This design was run with a modified .lib file in place of the original IHP SG13G2 PDK's. Gate delays, capacitances and power were changed (see the excerpt below), so these are not the results of the original IHP SG13G2. The PDK's .lef, .gds and wire RC files are unchanged.

===== src/rtl/filter_pkg.sv =====
// Shared constants for the fractional-pel interpolator.
// FILTER_FRAC_EIGHTH_EN selects eighth-pel phases (chroma); quarter-pel otherwise.
package filter_pkg;

`ifdef FILTER_FRAC_EIGHTH_EN
    localparam int FRAC_W = 3;
`else
    localparam int FRAC_W = 2;
`endif

    localparam int FRAC_ONE   = 1 << FRAC_W;
    localparam int FRAC_SHIFT = 2 * FRAC_W;
    localparam int FRAC_RND   = (FRAC_ONE * FRAC_ONE) / 2;

    typedef logic [FRAC_W-1:0] frac_t;

endpackage


===== src/rtl/filter_tap2.sv =====
// Weighted 2-tap sum: (W-frac)*a + frac*b with W = 1<<FRAC_W, unrounded.
module filter_tap2 #(
    parameter int IN_W   = 8,
    parameter int FRAC_W = 2
) (
    input  logic [IN_W-1:0]        a,
    input  logic [IN_W-1:0]        b,
    input  logic [FRAC_W-1:0]      frac,
    output logic [IN_W+FRAC_W-1:0] sum
);

    localparam int OUT_W = IN_W + FRAC_W;

    logic [FRAC_W:0]  wa;
    logic [OUT_W-1:0] pa;
    logic [OUT_W-1:0] pb;

    // The weights always add up to W, so the sum never exceeds W*max(a,b) and fits OUT_W.
    always_comb begin
        wa  = (FRAC_W+1)'(1 << FRAC_W) - {1'b0, frac};
        pa  = OUT_W'(a) * OUT_W'(wa);
        pb  = OUT_W'(b) * OUT_W'(frac);
        sum = pa + pb;
    end

endmodule


===== src/rtl/filter_frac_2d.sv =====
// Pipelined separable bilinear fractional-pel interpolator with a one-row line register.
// Phase width comes from filter_pkg (FILTER_FRAC_EIGHTH_EN selects eighth-pel).
module filter_frac_2d
    import filter_pkg::*;
#(
    parameter int N_PIX     = 8,
    parameter int BIT_DEPTH = 8
) (
    input  logic                           clk,
    input  logic                           rst,
    input  logic                           in_valid,
    output logic                           in_ready,
    input  logic [N_PIX*BIT_DEPTH-1:0]     in_pix,
    input  logic                           in_first,
    input  logic                           in_last,
    input  logic [FRAC_W-1:0]              in_frac_x,
    input  logic [FRAC_W-1:0]              in_frac_y,
    output logic                           out_valid,
    input  logic                           out_ready,
    output logic [(N_PIX-1)*BIT_DEPTH-1:0] out_pix,
    output logic                           out_last
);

    localparam int N_OUT = N_PIX - 1;
    localparam int H_W   = BIT_DEPTH + FRAC_W;
    localparam int V_W   = BIT_DEPTH + 2 * FRAC_W;
    localparam int ACC_W = V_W + 1;

    logic                        enable;
    logic                        produce;
    frac_t                       fx_q;
    frac_t                       fy_q;
    frac_t                       fx_eff;
    frac_t                       s1_fy;
    logic                        s1_valid;
    logic                        s1_first;
    logic                        s1_last;
    logic                        line_valid;
    logic [N_OUT-1:0][H_W-1:0]   h_comb;
    logic [N_OUT-1:0][H_W-1:0]   s1_h;
    logic [N_OUT-1:0][H_W-1:0]   line_h;
    logic [N_OUT-1:0][V_W-1:0]   v_sum;
    logic [N_OUT*BIT_DEPTH-1:0]  v_pix;

    assign enable   = !out_valid || out_ready;
    assign in_ready = enable;
    assign fx_eff   = in_first ? in_frac_x : fx_q;
    assign produce  = !s1_first && line_valid;

    for (genvar k = 0; k < N_OUT; k++) begin : g_tap
        logic [ACC_W-1:0] acc;

        filter_tap2 #(.IN_W(BIT_DEPTH), .FRAC_W(FRAC_W)) u_h (
            .a    (in_pix[k*BIT_DEPTH +: BIT_DEPTH]),
            .b    (in_pix[(k+1)*BIT_DEPTH +: BIT_DEPTH]),
            .frac (fx_eff),
            .sum  (h_comb[k])
        );

        filter_tap2 #(.IN_W(H_W), .FRAC_W(FRAC_W)) u_v (
            .a    (line_h[k]),
            .b    (s1_h[k]),
            .frac (s1_fy),
            .sum  (v_sum[k])
        );

        // Rounded result always fits BIT_DEPTH, so plain truncation after the shift is safe.
        assign acc = {1'b0, v_sum[k]} + ACC_W'(FRAC_RND);
        assign v_pix[k*BIT_DEPTH +: BIT_DEPTH] = BIT_DEPTH'(acc >> FRAC_SHIFT);
    end

    // Stage 1: horizontal result; fy travels with the row so a restart cannot skew older rows.
    always_ff @(posedge clk or posedge rst) begin
        if (rst) begin
            fx_q     <= '0;
            fy_q     <= '0;
            s1_fy    <= '0;
            s1_valid <= 1'b0;
            s1_first <= 1'b0;
            s1_last  <= 1'b0;
            s1_h     <= '0;
        end else if (enable) begin
            s1_valid <= in_valid;
            if (in_valid) begin
                s1_h     <= h_comb;
                s1_first <= in_first;
                s1_last  <= in_last;
                s1_fy    <= in_first ? in_frac_y : fy_q;
                if (in_first) begin
                    fx_q <= in_frac_x;
                    fy_q <= in_frac_y;
                end
            end
        end
    end

    // Stage 2: vertical result, then the current row becomes the previous row.
    always_ff @(posedge clk or posedge rst) begin
        if (rst) begin
            out_valid  <= 1'b0;
            out_pix    <= '0;
            out_last   <= 1'b0;
            line_h     <= '0;
            line_valid <= 1'b0;
        end else if (enable) begin
            if (s1_valid) begin
                out_valid  <= produce;
                if (produce) begin
                    out_pix  <= v_pix;
                    out_last <= s1_last;
                end
                line_h     <= s1_h;
                line_valid <= !s1_last;
            end else begin
                out_valid <= 1'b0;
            end
        end
    end

endmodule


===== config.mk =====
export PLATFORM = ihp-sg13g2
export DESIGN_NAME = filter_frac_2d
export DESIGN_NICKNAME = d
export VERILOG_FILES = /design/src/rtl/filter_pkg.sv /design/src/rtl/filter_tap2.sv /design/src/rtl/filter_frac_2d.sv
export SDC_FILE = /design/constraint.sdc
export NUM_CORES = 1
export LEC_CHECK = 0
export ABC_AREA = 1
export BUFFER_PORTS_ARGS = -buffer_cell sg13g2_buf_2
export CAP_MARGIN = 25
export CORE_UTILIZATION = 39
export DETAILED_ROUTE_END_ITERATION = 10
export GPL_TIMING_DRIVEN = 0
export LIB_FILES = /design/modified/sg13g2_stdcell_typ_1p20V_25C.lib
export PLACE_DENSITY_LB_ADDON = 0.05
export SYNTH_ARGS = -nofsm -noshare
export SYNTH_HDL_FRONTEND = slang
export SYNTH_SLANG_ARGS = --single-unit

===== constraint.sdc =====
create_clock -name clk -period 6.1 [get_ports clk]
set_input_delay 1.22 -clock clk [delete_from_list [all_inputs] [get_ports clk]]
set_output_delay 1.22 -clock clk [all_outputs]
set_load 0.005 [all_outputs]

===== ihp-sg13g2_excerpts/config.mk =====
# Some lines of ihp-sg13g2/config.mk
# A value set with ?= is a default, which the design's own settings replace.
export DONT_USE_CELLS += \
sg13g2_lgcp_1 \
sg13g2_sighold \
sg13g2_slgcp_1 \
sg13g2_dfrbp_2
export MIN_ROUTING_LAYER    ?= Metal2
export MAX_ROUTING_LAYER    ?= Metal5

===== ihp-sg13g2_excerpts/tech.lef =====
# Some lines of ihp-sg13g2/lef/sg13g2_tech.lef
LAYER Metal2
  TYPE ROUTING ;
  DIRECTION VERTICAL ;
  PITCH 0.48 ;
  WIDTH 0.20 ;
END Metal2
LAYER Metal3
  TYPE ROUTING ;
  DIRECTION HORIZONTAL ;
  PITCH 0.42 ;
  WIDTH 0.20 ;
END Metal3
LAYER Metal4
  TYPE ROUTING ;
  DIRECTION VERTICAL ;
  PITCH 0.48 ;
  WIDTH 0.20 ;
END Metal4
LAYER Metal5
  TYPE ROUTING ;
  DIRECTION HORIZONTAL ;
  PITCH 0.42 ;
  WIDTH 0.20 ;
END Metal5
# Some lines of ihp-sg13g2/lef/sg13g2_stdcell.lef
SITE CoreSite
  CLASS CORE ;
  SIZE 0.48 BY 3.78 ;
END CoreSite

===== ihp-sg13g2_excerpts/setRC.tcl =====
# Some lines of ihp-sg13g2/setRC.tcl
# Resistance in kohm and capacitance in pF, per um of wire. Final timing uses extracted values instead.
set_layer_rc -layer Metal2 -resistance 2.53519E-03 -capacitance 1.69121E-04
set_layer_rc -layer Metal3 -resistance 1.54329E-03 -capacitance 1.82832E-04
set_layer_rc -layer Metal4 -resistance 6.31424E-04 -capacitance 1.66454E-04
set_layer_rc -layer Metal5 -resistance 6.84051E-04 -capacitance 8.57431E-05
set_wire_rc -signal -resistance 2.07259E-03 -capacitance 1.73072E-04
set_wire_rc -clock -resistance 2.48603E-03 -capacitance 1.44812E-04

===== ihp-sg13g2_excerpts/modified/cells.lib =====
/* modified .lib: these are not the original PDK's values */
/* An excerpt, not the whole library; the values are the modified ones that the flow read. It holds,
   for a selection of cell families, the type with the most total area after synthesis. It also
   covers part of the worst setup path after synthesis. Some of that path's arcs have their delay
   table, with only the index points near the path's slews and loads. Further tables are examples,
   with their first few index points only. Other cells, attributes and tables are omitted. */
/* /design/modified/sg13g2_stdcell_typ_1p20V_25C.lib (modified) */
library (sg13g2_stdcell_typ_1p20V_25C) {
  delay_model : table_lookup;
  capacitive_load_unit (1,pf);
  leakage_power_unit : "1pW";
  time_unit : "1ns";
  voltage_unit : "1V";
  nom_voltage : 1.2;
  power_lut_template (POWER_7x7ds1) {
    variable_1 : input_transition_time;
    variable_2 : total_output_net_capacitance;
  }
  lu_table_template (TIMING_DELAY_7x7ds1) {
    variable_1 : input_net_transition;
    variable_2 : total_output_net_capacitance;
  }
  power_lut_template (passive_POWER_7x1ds1) {
    variable_1 : input_transition_time;
  }
  cell (sg13g2_a21oi_1) {
    area : 9.072;
    cell_leakage_power : 106.464;
    pin (Y) {
      direction : "output";
      function : "!((A1*A2)+B1)";
      timing () {
        related_pin : "A1";
        timing_sense : negative_unate;
        timing_type : combinational;
        cell_rise (TIMING_DELAY_7x7ds1) {
          index_1 ("0.0186, 0.0966, 0.174");
          index_2 ("0.001, 0.0234, 0.039");
          values ( \
            "0.0342444, 0.130453, 0.196177", \
            "0.0530329, 0.154148, 0.220182", \
            "0.0633177, 0.17407, 0.240944" \
          );
        }
      }
    }
    pin (A1) {
      direction : "input";
      capacitance : 0.00232072;
    }
    pin (A2) {
      direction : "input";
      capacitance : 0.00234811;
    }
    pin (B1) {
      direction : "input";
      capacitance : 0.00221628;
    }
  }
  cell (sg13g2_and2_1) {
    area : 9.072;
    cell_leakage_power : 222.928;
    pin (X) {
      direction : "output";
      function : "(A*B)";
      timing () {
        related_pin : "A";
        timing_sense : positive_unate;
        timing_type : combinational;
        cell_rise (TIMING_DELAY_7x7ds1) {
          index_1 ("0.0186, 0.0966");
          index_2 ("0.001, 0.0234, 0.039");
          values ( \
            "0.0570158, 0.116171, 0.153755", \
            "0.084699, 0.144691, 0.18221" \
          );
        }
      }
    }
    pin (A) {
      direction : "input";
      capacitance : 0.00259341;
    }
    pin (B) {
      direction : "input";
      capacitance : 0.00258684;
    }
  }
  cell (sg13g2_buf_1) {
    area : 7.2576;
    pin (X) {
      direction : "output";
      function : "A";
      timing () {
        related_pin : "A";
        timing_sense : positive_unate;
        timing_type : combinational;
        cell_rise (TIMING_DELAY_7x7ds1) {
          index_1 ("0.0186, 0.0966");
          index_2 ("0.001, 0.0234");
          values ( \
            "0.0412517, 0.0957114", \
            "0.0688687, 0.123859" \
          );
        }
      }
    }
    pin (A) {
      direction : "input";
      capacitance : 0.00258026;
    }
  }
  cell (sg13g2_buf_16) {
    area : 45.36;
    cell_leakage_power : 2202.77;
    pin (X) {
      direction : "output";
      function : "A";
    }
    pin (A) {
      direction : "input";
      capacitance : 0.0194369;
    }
  }
  cell (sg13g2_dfrbpq_1) {
    area : 48.9888;
    cell_leakage_power : 592.199;
    pin (Q) {
      direction : "output";
      function : "IQ";
      timing () {
        related_pin : "CLK";
        timing_sense : non_unate;
        timing_type : rising_edge;
        cell_rise (TIMING_DELAY_7x7ds1) {
          index_1 ("0.0186, 0.0966");
          index_2 ("0.001, 0.0234, 0.039");
          values ( \
            "0.117234, 0.166167, 0.198654", \
            "0.145412, 0.194776, 0.227351" \
          );
        }
      }
    }
    pin (CLK) {
      direction : "input";
      capacitance : 0.00324053;
      internal_power () {
        rise_power (passive_POWER_7x1ds1) {
          index_1 ("0.0186, 0.0966, 0.174");
          values ( \
            "0.0145818, 0.0140719, 0.0141067" \
          );
        }
      }
    }
    pin (D) {
      direction : "input";
      capacitance : 0.00166096;
    }
    pin (RESET_B) {
      direction : "input";
      capacitance : 0.00595139;
    }
    ff (IQ,IQN) {
      clear : "RESET_B'";
      clocked_on : "CLK";
      next_state : "D";
    }
  }
  cell (sg13g2_inv_1) {
    area : 5.4432;
    cell_leakage_power : 95.1348;
    pin (Y) {
      direction : "output";
      function : "!(A)";
      timing () {
        related_pin : "A";
        timing_sense : negative_unate;
        timing_type : combinational;
        cell_fall (TIMING_DELAY_7x7ds1) {
          index_1 ("0.0186, 0.0966");
          index_2 ("0.001, 0.0234");
          values ( \
            "0.0194861, 0.0707052", \
            "0.0388905, 0.115493" \
          );
        }
      }
    }
    pin (A) {
      direction : "input";
      capacitance : 0.00272408;
    }
  }
  cell (sg13g2_mux2_1) {
    area : 18.144;
    cell_leakage_power : 448.337;
    pin (X) {
      direction : "output";
      function : "(!S*A0)+(S*A1)";
      timing () {
        related_pin : "A0";
        timing_sense : positive_unate;
        timing_type : combinational;
        cell_rise (TIMING_DELAY_7x7ds1) {
          index_1 ("0.0186, 0.0966, 0.174");
          index_2 ("0.001, 0.0234");
          values ( \
            "0.0443246, 0.0839456", \
            "0.0642493, 0.104057", \
            "0.0778078, 0.118117" \
          );
        }
      }
    }
    pin (A0) {
      direction : "input";
      capacitance : 0.0025303;
    }
    pin (A1) {
      direction : "input";
      capacitance : 0.002625;
    }
    pin (S) {
      direction : "input";
      capacitance : 0.00459578;
    }
  }
  cell (sg13g2_nand2_1) {
    area : 7.2576;
    cell_leakage_power : 75.5584;
    pin (Y) {
      direction : "output";
      function : "!(A*B)";
      timing () {
        related_pin : "A";
        timing_sense : negative_unate;
        timing_type : combinational;
        cell_rise (TIMING_DELAY_7x7ds1) {
          index_1 ("0.0186, 0.0966, 0.174");
          index_2 ("0.001, 0.0234, 0.039");
          values ( \
            "0.020219, 0.0773057, 0.115785", \
            "0.038898, 0.115267, 0.155119", \
            "0.0482196, 0.145344, 0.189956" \
          );
        }
      }
    }
    pin (A) {
      direction : "input";
      capacitance : 0.00317452;
    }
    pin (B) {
      direction : "input";
      capacitance : 0.00327593;
    }
  }
  cell (sg13g2_nor2_1) {
    area : 7.2576;
    cell_leakage_power : 148.433;
    pin (Y) {
      direction : "output";
      function : "!(A+B)";
      internal_power () {
        related_pin : "B";
        rise_power (POWER_7x7ds1) {
          index_1 ("0.0186, 0.0966, 0.174");
          index_2 ("0.001, 0.0234, 0.039");
          values ( \
            "0.00313466, 0.00372097, 0.00372449", \
            "0.0030176, 0.00336552, 0.00341536", \
            "0.00323384, 0.00333448, 0.0033612" \
          );
        }
      }
    }
    pin (A) {
      direction : "input";
      capacitance : 0.00301027;
    }
    pin (B) {
      direction : "input";
      capacitance : 0.00288987;
    }
  }
  cell (sg13g2_nor2b_1) {
    area : 9.072;
    pin (Y) {
      direction : "output";
      function : "!(A+!B_N)";
      timing () {
        related_pin : "A";
        timing_sense : negative_unate;
        timing_type : combinational;
        cell_rise (TIMING_DELAY_7x7ds1) {
          index_1 ("0.0186, 0.0966");
          index_2 ("0.001, 0.0234");
          values ( \
            "0.0197803, 0.0941293", \
            "0.0326223, 0.113882" \
          );
        }
      }
    }
    pin (A) {
      direction : "input";
      capacitance : 0.00289425;
    }
    pin (B_N) {
      direction : "input";
      capacitance : 0.00224327;
    }
  }
  cell (sg13g2_o21ai_1) {
    area : 9.072;
    cell_leakage_power : 198.825;
    pin (Y) {
      direction : "output";
      function : "!((A1+A2)*B1)";
      timing () {
        related_pin : "A1";
        timing_sense : negative_unate;
        timing_type : combinational;
        cell_rise (TIMING_DELAY_7x7ds1) {
          index_1 ("0.0186, 0.0966, 0.174");
          index_2 ("0.001, 0.0234");
          values ( \
            "0.0507995, 0.169957", \
            "0.0724647, 0.194584", \
            "0.0865518, 0.215661" \
          );
        }
      }
    }
    pin (A1) {
      direction : "input";
      capacitance : 0.00256238;
    }
    pin (A2) {
      direction : "input";
      capacitance : 0.00253886;
    }
    pin (B1) {
      direction : "input";
      capacitance : 0.00243932;
    }
  }
  cell (sg13g2_or2_1) {
    area : 9.072;
    cell_leakage_power : 160.853;
    pin (X) {
      direction : "output";
      function : "(A+B)";
      timing () {
        related_pin : "A";
        timing_sense : positive_unate;
        timing_type : combinational;
        cell_rise (TIMING_DELAY_7x7ds1) {
          index_1 ("0.0186, 0.0966, 0.174");
          index_2 ("0.001, 0.0234");
          values ( \
            "0.0366384, 0.0795216", \
            "0.0607948, 0.104018", \
            "0.0763731, 0.120162" \
          );
        }
      }
    }
    pin (A) {
      direction : "input";
      capacitance : 0.00281437;
    }
    pin (B) {
      direction : "input";
      capacitance : 0.00261872;
    }
  }
  cell (sg13g2_xnor2_1) {
    area : 14.5152;
    cell_leakage_power : 315.523;
    pin (Y) {
      direction : "output";
      function : "!(A^B)";
      timing () {
        related_pin : "A";
        timing_sense : non_unate;
        timing_type : combinational;
        cell_rise (TIMING_DELAY_7x7ds1) {
          index_1 ("0.0186, 0.0966");
          index_2 ("0.001, 0.0234, 0.039");
          values ( \
            "0.0391652, 0.134219, 0.19897", \
            "0.0589952, 0.15738, 0.222393" \
          );
        }
      }
      internal_power () {
        related_pin : "B";
        rise_power (POWER_7x7ds1) {
          index_1 ("0.0186, 0.0966, 0.174");
          index_2 ("0.001, 0.0234");
          values ( \
            "0.00986378, 0.00982278", \
            "0.00944566, 0.00964115", \
            "0.00945258, 0.00965843" \
          );
        }
      }
    }
    pin (A) {
      direction : "input";
      capacitance : 0.00539692;
    }
    pin (B) {
      direction : "input";
      capacitance : 0.00488478;
    }
  }
}

The following results are with the modified .lib, not the original.
# The excerpt's cells in the synthesized netlist
[synth_cell_usage]
columns = ["cell_type", "n", "area_um2"]
rows = [
  ["dfrbpq_1", 206, 10091.7],
  ["nor2_1", 1369, 9935.7],
  ["xnor2_1", 268, 3890.1],
  ["nor2b_1", 306, 2776.0],
  ["a21oi_1", 297, 2694.4],
  ["inv_1", 483, 2629.1],
  ["buf_16", 30, 1360.8],
  ["nand2_1", 122, 885.4],
  ["o21ai_1", 40, 362.9],
  ["buf_1", 42, 304.8],
  ["and2_1", 18, 163.3],
  ["mux2_1", 9, 163.3],
  ["or2_1", 9, 81.6],
  ["types not in the excerpt (24)", 1174, 13390.8],
  ["total", 4373, 48729.8],
]

# Slew, load and delay along the worst setup path after synthesis
# No wires, ideal clock.
[synth_path_start]
path_type = "input-to-output"
port_arrival_ns = 1.2200
[synth_arcs]
columns = ["cell_type", "pins", "edges", "input_slew_ns", "load_cap_pF", "cell_delay_ns"]
rows = [
  ["nor2b_1", "A to Y", "fall to rise", 0.0000, 0.0026, 0.0220],
  ["buf_1", "A to X", "rise to rise", 0.0229, 0.0141, 0.0746],
  ["inv_1", "A to Y", "rise to fall", 0.0554, 0.0050, 0.0399],
]
[synth_path_end]
t_arrival_ns = 1.3565
required_ns = 4.8800
path_slack_ns = 3.5235

The following results are with the modified .lib, not the original.
==> results_dict.tcl <==
set metrics [dict create \
    outcome "completed" \
    ys_seq_area_frac 0.207 \
    cts_resized 0 \
    drive_above_1_share 0.166 \
    worstSetupPathType "in -> reg" \
    wl_metal4_um 5260 \
    cts_setup_buffers 0 \
    wl_metal3_um 58600 \
    clock.fmax_ghz 0.257 \
    whs_ps 203 \
    maxCapViolations 0 \
    fin_skew_ps 11.4 \
    clkTransAtPathRegs_ps 20 \
    num_tap_cells 0 \
    metal2Wirelength_um 73100 \
    drc 0 \
    report.final.slew_viol_count 0 \
    setup_viol 0 \
    grt_pass1_wl_um 197000 \
    totalWireLength_um 137000 \
    avgSynthCellArea_um2 11.1 \
    cp_slowest_cell "buf_1" \
    synth_common_cells "1369 x nor2_1, 483 x inv_1, 365 x nor3_1" \
    yosys.cell_count.top_type "nor2_1" \
    globalplace.congestion 0.482 \
    period_minus_slack_ps 3900 \
    powerDensity_mw_per_mm2 303 \
    grt-ovfl-total 0 \
    p_total_mw 15.9 \
    period_share 0.639 \
    synth_warnings 1 \
    crit_fanout 8 \
    place_area_mm2 0.0509 \
    drtPass1Iterations 5 \
    post-dp-hpwl_um 116000 \
    portBuffers 126 \
    cp_slowest_stage_delay_ps 320 \
    area_delta_synth_final_pct 7.58 \
    tightest_slew_ps 481 \
    synthCells 4373 \
    hold_viol 0 \
    antenna_cells 0 \
    cts.sinks 206 \
    ff2ff_setup_slack_ps 2280 \
    synth_top_area_share 0.207 \
    clockBufferDepth 3 \
    slew_headroom 0.808 \
    yosys.area.top_type "dfrbpq_1" \
    design_area_mm2 0.0524 \
    vdd_ir_drop_max_v 0.00616 \
    dieArea_mm2 0.151 \
    fillCellCount 8342 \
    htree_levels 2 \
    wl_per_cell_um 29.3 \
    cts_tree "done" \
    crit_path_start_kind "primary input" \
    start_util 0.393 \
    rsz0062_at_grt "false" \
    synth_seq_cells 206 \
    synthesis.area_mm2 0.0487 \
    synth_area_leaders "dfrbpq_1 21%, nor2_1 20%, xnor2_1 8.0%" \
    root_buffer "buf_16" \
    rows 93 \
    arrival_ps 4020 \
    endpoint_kind "flip-flop" \
    vias 27614 \
    cpMostUsedCell "nor2_2" \
    p_leak_nw 6570 \
    worstPathRequired_ps 6220 \
    synth_cell_types 37 \
    first_iter_violations 1649 \
    synth_ff_type "dfrbpq_1" \
    globalRouteTotalUtil 0.116 \
    fin_nets 4750 \
    io_pins 133 \
    die_w_um 388 \
    fanout_violations 0 \
    antenna_found_initial 1 \
    fin_setup_tns_ps 0 \
    cts_made_buffers 31 \
    grt_pass1_vias 27068 \
    via_per_inst 5.90 \
    grt_start_max_net_pins 11 \
    coreArea_mm2 0.124 \
    clk_latency_ps 220 \
    ant_nets 0 \
    hold_path_class "reg -> reg" \
    syn_nets 4447 \
    holdBufCountCts 0 \
    die_h_um 388 \
]
==> cell type report <==
type / count / area [um2] / share of cell area
flip-flops and latches: 206 / 10100 / 0.193
repair buffers: 270 / 2190 / 0.0417
inverters: 559 / 3310 / 0.0631
plain buffers: 139 / 2840 / 0.0541
clock inverters: 1 / 7.26 / 0.000138
clock buffers: 33 / 1500 / 0.0286
multi-input cells: 3469 / 32500 / 0.620
==> cell usage in the layout (no fill, tap or decap), types with 24 or more instances in the layout <==
cell	n
nor2_1	1369
inv_1	483
nor3_1	365
nor2b_1	306
a21oi_1	297
xnor2_1	268
nor2_2	243
dfrbpq_1	206
buf_1	186
buf_2	148
nand2_1	122
xor2_1	90
nor2b_2	79
nor3_2	75
inv_2	67
buf_16	63
nor4_1	44
o21ai_1	40
buf_8	35
a22oi_1	35
nand2b_1	27
a21oi_2	24
==> report_power, final <==
part / internal [mW] / total [mW] / switching [mW]
clock: 0.948 / 1.45 / 0.493
combinational: 5.34 / 10.6 / 5.24
sequential: 3.53 / 3.85 / 0.324
total: 9.81 / 15.9 / 6.05
==> sequential cells by signal, summed over array words and instances (netlist names), 2 cells and up <==
| name | cells |
|---|---|
| out_pix | 56 |
| s1_h | 70 |
| fx_q | 2 |
| line_h | 70 |
| s1_fy | 2 |
==> routing by layer <==
layer / up-vias / share of wire / track usage
Metal5: - / 0.00018 / 0
Metal4: 7 / 0.038 / 0.00291
Metal3: 572 / 0.43 / 0.182
Metal2: 12658 / 0.53 / 0.289
Metal1: 14377 / - / -
==> worst paths after layout <==
| kind | cells after the start | endpoint | from |
|---|---|---|---|
| max | 28 | s1_h[47]$_DFFE_PP0P_ | in_first |
| min | 2 | out_pix[43]$_DFFE_PP0P_ | out_pix[43]$_DFFE_PP0P_ |
| max reg2reg | 28 | out_pix[47]$_DFFE_PP0P_ | s1_fy[0]$_DFFE_PP0P_ |
| min reg2reg | 2 | out_pix[43]$_DFFE_PP0P_ | out_pix[43]$_DFFE_PP0P_ |
| max in group asynchronous | 8 | s1_h[16]$_DFFE_PP0P_ | rst |
| min in group asynchronous | 4 | out_pix[7]$_DFFE_PP0P_ | rst |
==> cell families after synthesis <==
kind of cell,synth area share
buffers and inverters,0.126
muxes,0.00335
xor gates and xnor gates,0.107
and+or+nand+nor,0.477
AOI/OAI and AO/OA,0.0801
DFF,0.207
==> worst max-delay path: cells and delay by family <==
| kind | cells | cell delay [ps] |
|---|---|---|
| buffers and inverters | 13 | 1760 |
| XOR/XNOR | 5 | 520 |
| AND/OR/NAND/NOR | 9 | 440 |
| AO/OA/AOI/OAI | 1 | 60 |
==> stage by stage <==
step | std cells | utilization | worst slack, ps
floorplan | 4373 | - | 894
global placement | 4499 | 0.402 | -1010
detailed placement | 4642 | 0.411 | 1930
CTS | 4676 | 0.423 | 2190
global route | 4677 | 0.423 | 2010
finish | 4677 | 0.423 | 2200
(Power assumes the default switching activity.)
